$ cat src/rtl/seven_seg_scanner_pkg.sv
// Shared types and helpers for the 4-digit seven-segment scanner.
package seven_seg_scanner_pkg;

  localparam int NUM_DIGITS = 4;
  localparam logic [3:0] ANODE_OFF = 4'b1111;

  typedef enum logic [1:0] {
    IDLE  = 2'd0,
    BLANK = 2'd1,
    ON    = 2'd2
  } state_e;

  function automatic logic [3:0] anode_of(input logic [1:0] idx);
    anode_of = ~(4'b0001 << idx);
  endfunction

  function automatic logic [3:0] nibble_of(input logic [15:0] word, input logic [1:0] idx);
    nibble_of = word[{idx, 2'b00} +: 4];
  endfunction

endpackage

$ cat src/rtl/seven_seg_scanner_phase_timer.sv
// Loadable down-counter; expired_o flags the final cycle of the loaded phase.
module seven_seg_scanner_phase_timer #(
  parameter int WIDTH = 17
) (
  input  logic             clk,
  input  logic             rst_n,
  input  logic             clear_i,
  input  logic             load_i,
  input  logic [WIDTH-1:0] load_val_i,
  output logic             expired_o,
  output logic             expire_next_o
);

  logic [WIDTH-1:0] count_q, count_d;

  always_comb begin
    count_d = count_q;
    if (clear_i) begin
      count_d = '0;
    end else if (load_i) begin
      count_d = load_val_i;
    end else if (count_q != '0) begin
      count_d = count_q - WIDTH'(1);
    end
  end

  always_ff @(posedge clk or negedge rst_n) begin
    if (!rst_n) begin
      count_q <= '0;
    end else begin
      count_q <= count_d;
    end
  end

  assign expired_o     = (count_q == '0);
  // Lets the caller register a flag that lines up with the final cycle itself.
  assign expire_next_o = (count_d == '0);

endmodule

$ cat src/rtl/seven_seg_scanner.sv
// Time-multiplexed 4-digit anode/nibble scanner with blanking gaps and a
// double-buffered display word that commits only at frame boundaries.
module seven_seg_scanner
  import seven_seg_scanner_pkg::*;
#(
  parameter int REFRESH_DIV  = 100000,
  parameter int BLANK_CYCLES = 1000
) (
  input  logic        clk,
  input  logic        rst_n,
  input  logic        en,
  input  logic [3:0]  digit_en,
  input  logic [15:0] data_in,
  input  logic        data_valid,
  output logic        data_ready,
  output logic [3:0]  anode,
  output logic [3:0]  digit_val,
  output logic        frame_tick
);

  localparam int TW = $clog2(REFRESH_DIV);
  localparam logic [TW-1:0] BLANK_LOAD = TW'(BLANK_CYCLES - 1);
  localparam logic [TW-1:0] ON_LOAD    = TW'(REFRESH_DIV - BLANK_CYCLES - 1);

  state_e      state_q, state_d;
  logic [1:0]  idx_q, idx_d;
  logic        tmr_clear, tmr_load, tmr_expired, tmr_expire_next;
  logic [TW-1:0] tmr_load_val;

  logic [15:0] shadow_q, shadow_d;
  logic [15:0] active_q, active_d;
  logic        pending_q, pending_d;
  logic        data_ready_q;
  logic [3:0]  anode_q, anode_d;
  logic [3:0]  digit_val_q, digit_val_d;
  logic        frame_tick_q, frame_tick_d;
  logic        frame_end, capture, commit;

  seven_seg_scanner_phase_timer #(.WIDTH(TW)) u_timer (
    .clk          (clk),
    .rst_n        (rst_n),
    .clear_i      (tmr_clear),
    .load_i       (tmr_load),
    .load_val_i   (tmr_load_val),
    .expired_o    (tmr_expired),
    .expire_next_o(tmr_expire_next)
  );

  always_ff @(posedge clk or negedge rst_n) begin
    if (!rst_n) begin
      state_q <= IDLE;
      idx_q   <= 2'd0;
    end else begin
      state_q <= state_d;
      idx_q   <= idx_d;
    end
  end

  always_comb begin
    state_d      = state_q;
    idx_d        = idx_q;
    tmr_clear    = 1'b0;
    tmr_load     = 1'b0;
    tmr_load_val = BLANK_LOAD;
    if (!en) begin
      state_d   = IDLE;
      idx_d     = 2'd0;
      tmr_clear = 1'b1;
    end else begin
      case (state_q)
        IDLE: begin
          state_d  = BLANK;
          idx_d    = 2'd0;
          tmr_load = 1'b1;
        end
        BLANK: begin
          if (tmr_expired) begin
            state_d      = ON;
            tmr_load     = 1'b1;
            tmr_load_val = ON_LOAD;
          end
        end
        ON: begin
          if (tmr_expired) begin
            state_d  = BLANK;
            idx_d    = idx_q + 2'd1;
            tmr_load = 1'b1;
          end
        end
        default: begin
          state_d   = IDLE;
          idx_d     = 2'd0;
          tmr_clear = 1'b1;
        end
      endcase
    end
  end

  // Frame end is independent of en so a final-cycle disable still commits.
  assign frame_end = (state_q == ON) && (idx_q == 2'(NUM_DIGITS - 1)) && tmr_expired;
  assign capture   = data_valid && data_ready_q;
  assign commit    = pending_q && (frame_end || (state_q == IDLE));

  always_comb begin
    shadow_d  = shadow_q;
    active_d  = active_q;
    pending_d = pending_q;
    if (capture) begin
      shadow_d  = data_in;
      pending_d = 1'b1;
    end else if (commit) begin
      active_d  = shadow_q;
      pending_d = 1'b0;
    end
  end

  always_comb begin
    anode_d      = ANODE_OFF;
    digit_val_d  = digit_val_q;
    frame_tick_d = (state_d == ON) && (idx_d == 2'(NUM_DIGITS - 1)) && tmr_expire_next;
    if ((state_d == ON) && digit_en[idx_d]) begin
      anode_d = anode_of(idx_d);
    end
    if (state_d == IDLE) begin
      digit_val_d = nibble_of(active_d, 2'd0);
    end else if ((state_d == BLANK) && (state_q != BLANK)) begin
      digit_val_d = nibble_of(active_d, idx_d);
    end
  end

  always_ff @(posedge clk or negedge rst_n) begin
    if (!rst_n) begin
      shadow_q     <= 16'h0000;
      active_q     <= 16'h0000;
      pending_q    <= 1'b0;
      data_ready_q <= 1'b1;
      anode_q      <= ANODE_OFF;
      digit_val_q  <= 4'h0;
      frame_tick_q <= 1'b0;
    end else begin
      shadow_q     <= shadow_d;
      active_q     <= active_d;
      pending_q    <= pending_d;
      data_ready_q <= !pending_d;
      anode_q      <= anode_d;
      digit_val_q  <= digit_val_d;
      frame_tick_q <= frame_tick_d;
    end
  end

  assign data_ready = data_ready_q;
  assign anode      = anode_q;
  assign digit_val  = digit_val_q;
  assign frame_tick = frame_tick_q;

endmodule

$ cat config.mk
export PLATFORM = ihp-sg13g2
export DESIGN_NAME = seven_seg_scanner
export DESIGN_NICKNAME = d
export VERILOG_FILES = /design/src/rtl/seven_seg_scanner_pkg.sv /design/src/rtl/seven_seg_scanner_phase_timer.sv /design/src/rtl/seven_seg_scanner.sv
export SDC_FILE = /design/constraint.sdc
export NUM_CORES = 1
export LEC_CHECK = 0
export ABC_AREA = 0
export BUFFER_PORTS_ARGS = -buffer_cell sg13g2_buf_2
export CAP_MARGIN = 20
export CORE_MARGIN = 24
export CORE_UTILIZATION = 50
export CTS_CLUSTER_DIAMETER = 50
export DETAILED_ROUTE_END_ITERATION = 12
export HOLD_SLACK_MARGIN = 0.05
export PLACE_DENSITY_LB_ADDON = 0.3
export SLEW_MARGIN = 20
export SYNTH_ARGS = -nofsm -noshare
export SYNTH_HDL_FRONTEND = slang
export SYNTH_SLANG_ARGS = --single-unit
$ cat constraint.sdc
create_clock -name clk -period 4.5 [get_ports clk]
set_clock_uncertainty 0.05 [all_clocks]
set_input_delay 1.125 -clock clk [delete_from_list [all_inputs] [get_ports clk]]
set_output_delay 1.125 -clock clk [all_outputs]
set_load 0.005 [all_outputs]
==> results.cfg <==
[worst_setup_path]
reg2reg_depth = 9
slowest_delay_ps = 220
crit_chain = buf_2 -> nor2b_1 -> nand2b_1 -> nor3_2 -> buf_1 -> buf_1 -> o21ai_1 -> a21oi_1 -> nor4_1 -> a21oi_1
critPathCaptureType = register
ff2ff_setup_slack_ps = 2410
worstPathRequired_ps = 4660
crit_buf_inv = 3
worstReg2RegEnd = digit_val[2]
crit_slowest_cell = nor2b_1
r2r_start = u_timer.count_q[0]
path_class = in -> reg
cp.arrival_ps = 2440
cp-start-kind = primary input
worstPathMaxFanout = 8
cp_top_family = simple AND/OR/NAND/NOR gates

[final_layout]
drive_above_1_share = 0.1794
num-fill-cells = 581
final_common_cell = dfrbpq_1
multi_input_area_um2 = 2400
final_cell_area_um2 = 6461
ff_latch_area_um2 = 3135
fin_nets = 405
post-route-util = 0.5914
synthToLayoutAreaGrowth_pct = 12.26
final_cell_mix = dfrbpq_1 (64), buf_2 (33), a21oi_1 (31)
diodes = 0

[logic_synthesis]
synth_nets = 342
seq_area_frac_synth = 0.5448
yosys_most_used_dff = dfrbpq_1
post_synth.cell_area_avg_um2 = 18.10
syn-instance-count = 318
yosysWarnings = 1
yosysUniqueCellTypes = 34
syn-cell-area_um2 = 5755
ys_ff_latch = 64

[cts]
cts_hold_buf = 0
cts_tree = done
ctsResizeCount = 0
cts_made_buffers = 17
clkTransAtPathRegs_ps = 30
clk_latency_ps = 330
cts_setup_buffers = 0
root_buffer = buf_4
cts_num_sinks = 64
htreeDepth = 4
clk_path_buf_depth = 2

[place]
hpwl_um = 7272
gp_congestion = 0.4941
place.port_buffers = 33
placed_cell_area_um2 = 6069

[detailed_routing]
wl_metal4_um = 135
drc = 0
vias = 2438
wl_metal3_um = 4709
drt_wl_total_um = 9517
drtIter0Drc = 133
drt_pre_antenna_iters = 4
wl_metal2_um = 4671
final_antenna_net_count = 0
viasPerCell = 6.433
wl_per_cell_um = 25.11

[floorplan]
tapCellCount = 0
std_cell_rows = 27
core_area_um2 = 10920
fp.dieArea_um2 = 24110
die_w_um = 155.3
start_util = 0.5268
ios = 34
die_h_um = 155.3

[global_routing]
antenna_found_initial = 0
track_usage = 0.05742
grt_start_max_net_pins = 17
grt_first_pass_wirelength_um = 15310
grt_pass1_vias = 2536
gr-total-overflow = 0

[timing]
hold_violations = 0
setup_viol = 0
drv_slew = 0
drv_fanout = 1
totalNegativeSetupSlack_ps = 0
max_freq_mhz = 437.9
fin_crit_sh = 0.5075
worstMarginPinSlew_ps = 439.5
rsz0062_at_grt = false
min_period_ps = 2284
relSlewSlack = 0.8247

[status]
status = finished, violations left
failed_checks = fanout limit

[min_path]
hold_start = active_q[8]
min_path_type = reg -> reg
min_path_cells = 2
holdPathEnd = active_q[8]

[power_and_ir_drop]
total_leakage_power_uw = 0.3166
powerDensity_nw_per_um2 = 239.8
total_power_uw = 1549
vdd_drop_max_v = 0.003085

[job]
maxCapViolations = 0
## per-stage QoR
| step | setup slack (ps) | hold WS, ps | cells |
|---|---|---|---|
| 5_1_grt | 2067 | 251.8 | 379 |
| 6_report | 2216 | 239.7 | 379 |
| 3_3_place_gp | 1931 | 225.9 | 362 |
| 3_5_place_dp | 1887 | 230.8 | 362 |
| 4_1_cts | 2234 | 240.2 | 379 |
| 2_1_floorplan | 2161 | 217.0 | 318 |
## logic make-up after synthesis
kind of cell | synth area share
mux | 0.07030
xor+xnor | 0.03027
simple gates | 0.2150
compound gates | 0.1015
buf+inv | 0.03815
flops | 0.5448
## report_power, final
part,internal (uW),switching [uW]
Combinational,82.1,87.0
Clock,267,149
Sequential,926,36.6
Total,1280,273
## registers in the layout, summed over array words and instances (netlist names)
signal and flops:
active_q 16, pending_q 1, state_q 2, idx_q 2, digit_val 4, shadow_q 16, u_timer.count_q 17, frame_tick 1
anode 4, data_ready 1
## Yosys cell counts, types with 3 or more instances
master    count  area (um^2)
nand2_1      30        217.7
a21oi_1      31        281.2
nand2b_1      7        63.50
nand3_1      24        217.7
nor2b_1       7        63.50
xor2_1        7        101.6
nor4_1        6        65.32
and2_1        4        36.29
o21ai_1      26        235.9
inv_1        11        59.88
dfrbpq_1     64         3135
nand4_1       3        32.66
mux2_1       19        344.7
nor3_1        6        54.43
buf_4         4        58.06
nor4_2        5        108.9
mux2_2        3        59.88
xnor2_1       5        72.58
nor2_1       29        210.5
or4_2         3        48.99
buf_1         5        36.29
## final cells by class
cell class              instances  area share
clock buffers                  17     0.06066
inverters                      11    0.009267
multi-input cells             230      0.3715
flip-flops and latches         64      0.4853
repair buffers                 57     0.07329
## per-layer routing
layer,vias up,part of all wire,track usage
Metal3,45,0.49,0.09880
Metal1,1281,-,-
Metal4,0,0.014,0
Metal5,-,0,0
Metal2,1112,0.49,0.1345
## worst max path at each step
stage / from / end / slack [ps] / depth (start not counted)
global placement: data_valid / digit_val[0] / 1930 / 10
floorplan: data_valid / digit_val[1] / 2160 / 10
detailed placement: data_valid / digit_val[2] / 1890 / 10
finish: data_valid / digit_val[2] / 2220 / 10
global route: data_valid / digit_val[2] / 2070 / 10
CTS: data_valid / digit_val[2] / 2230 / 10
## worst register-to-register path: cells and delay by family (launching register included)
kind | cells | stage delay [ps]
simple gates | 5 | 1230
flops | 1 | 240
compound gates | 2 | 170
buf+inv | 2 | 290
(Power assumes the default switching activity.)
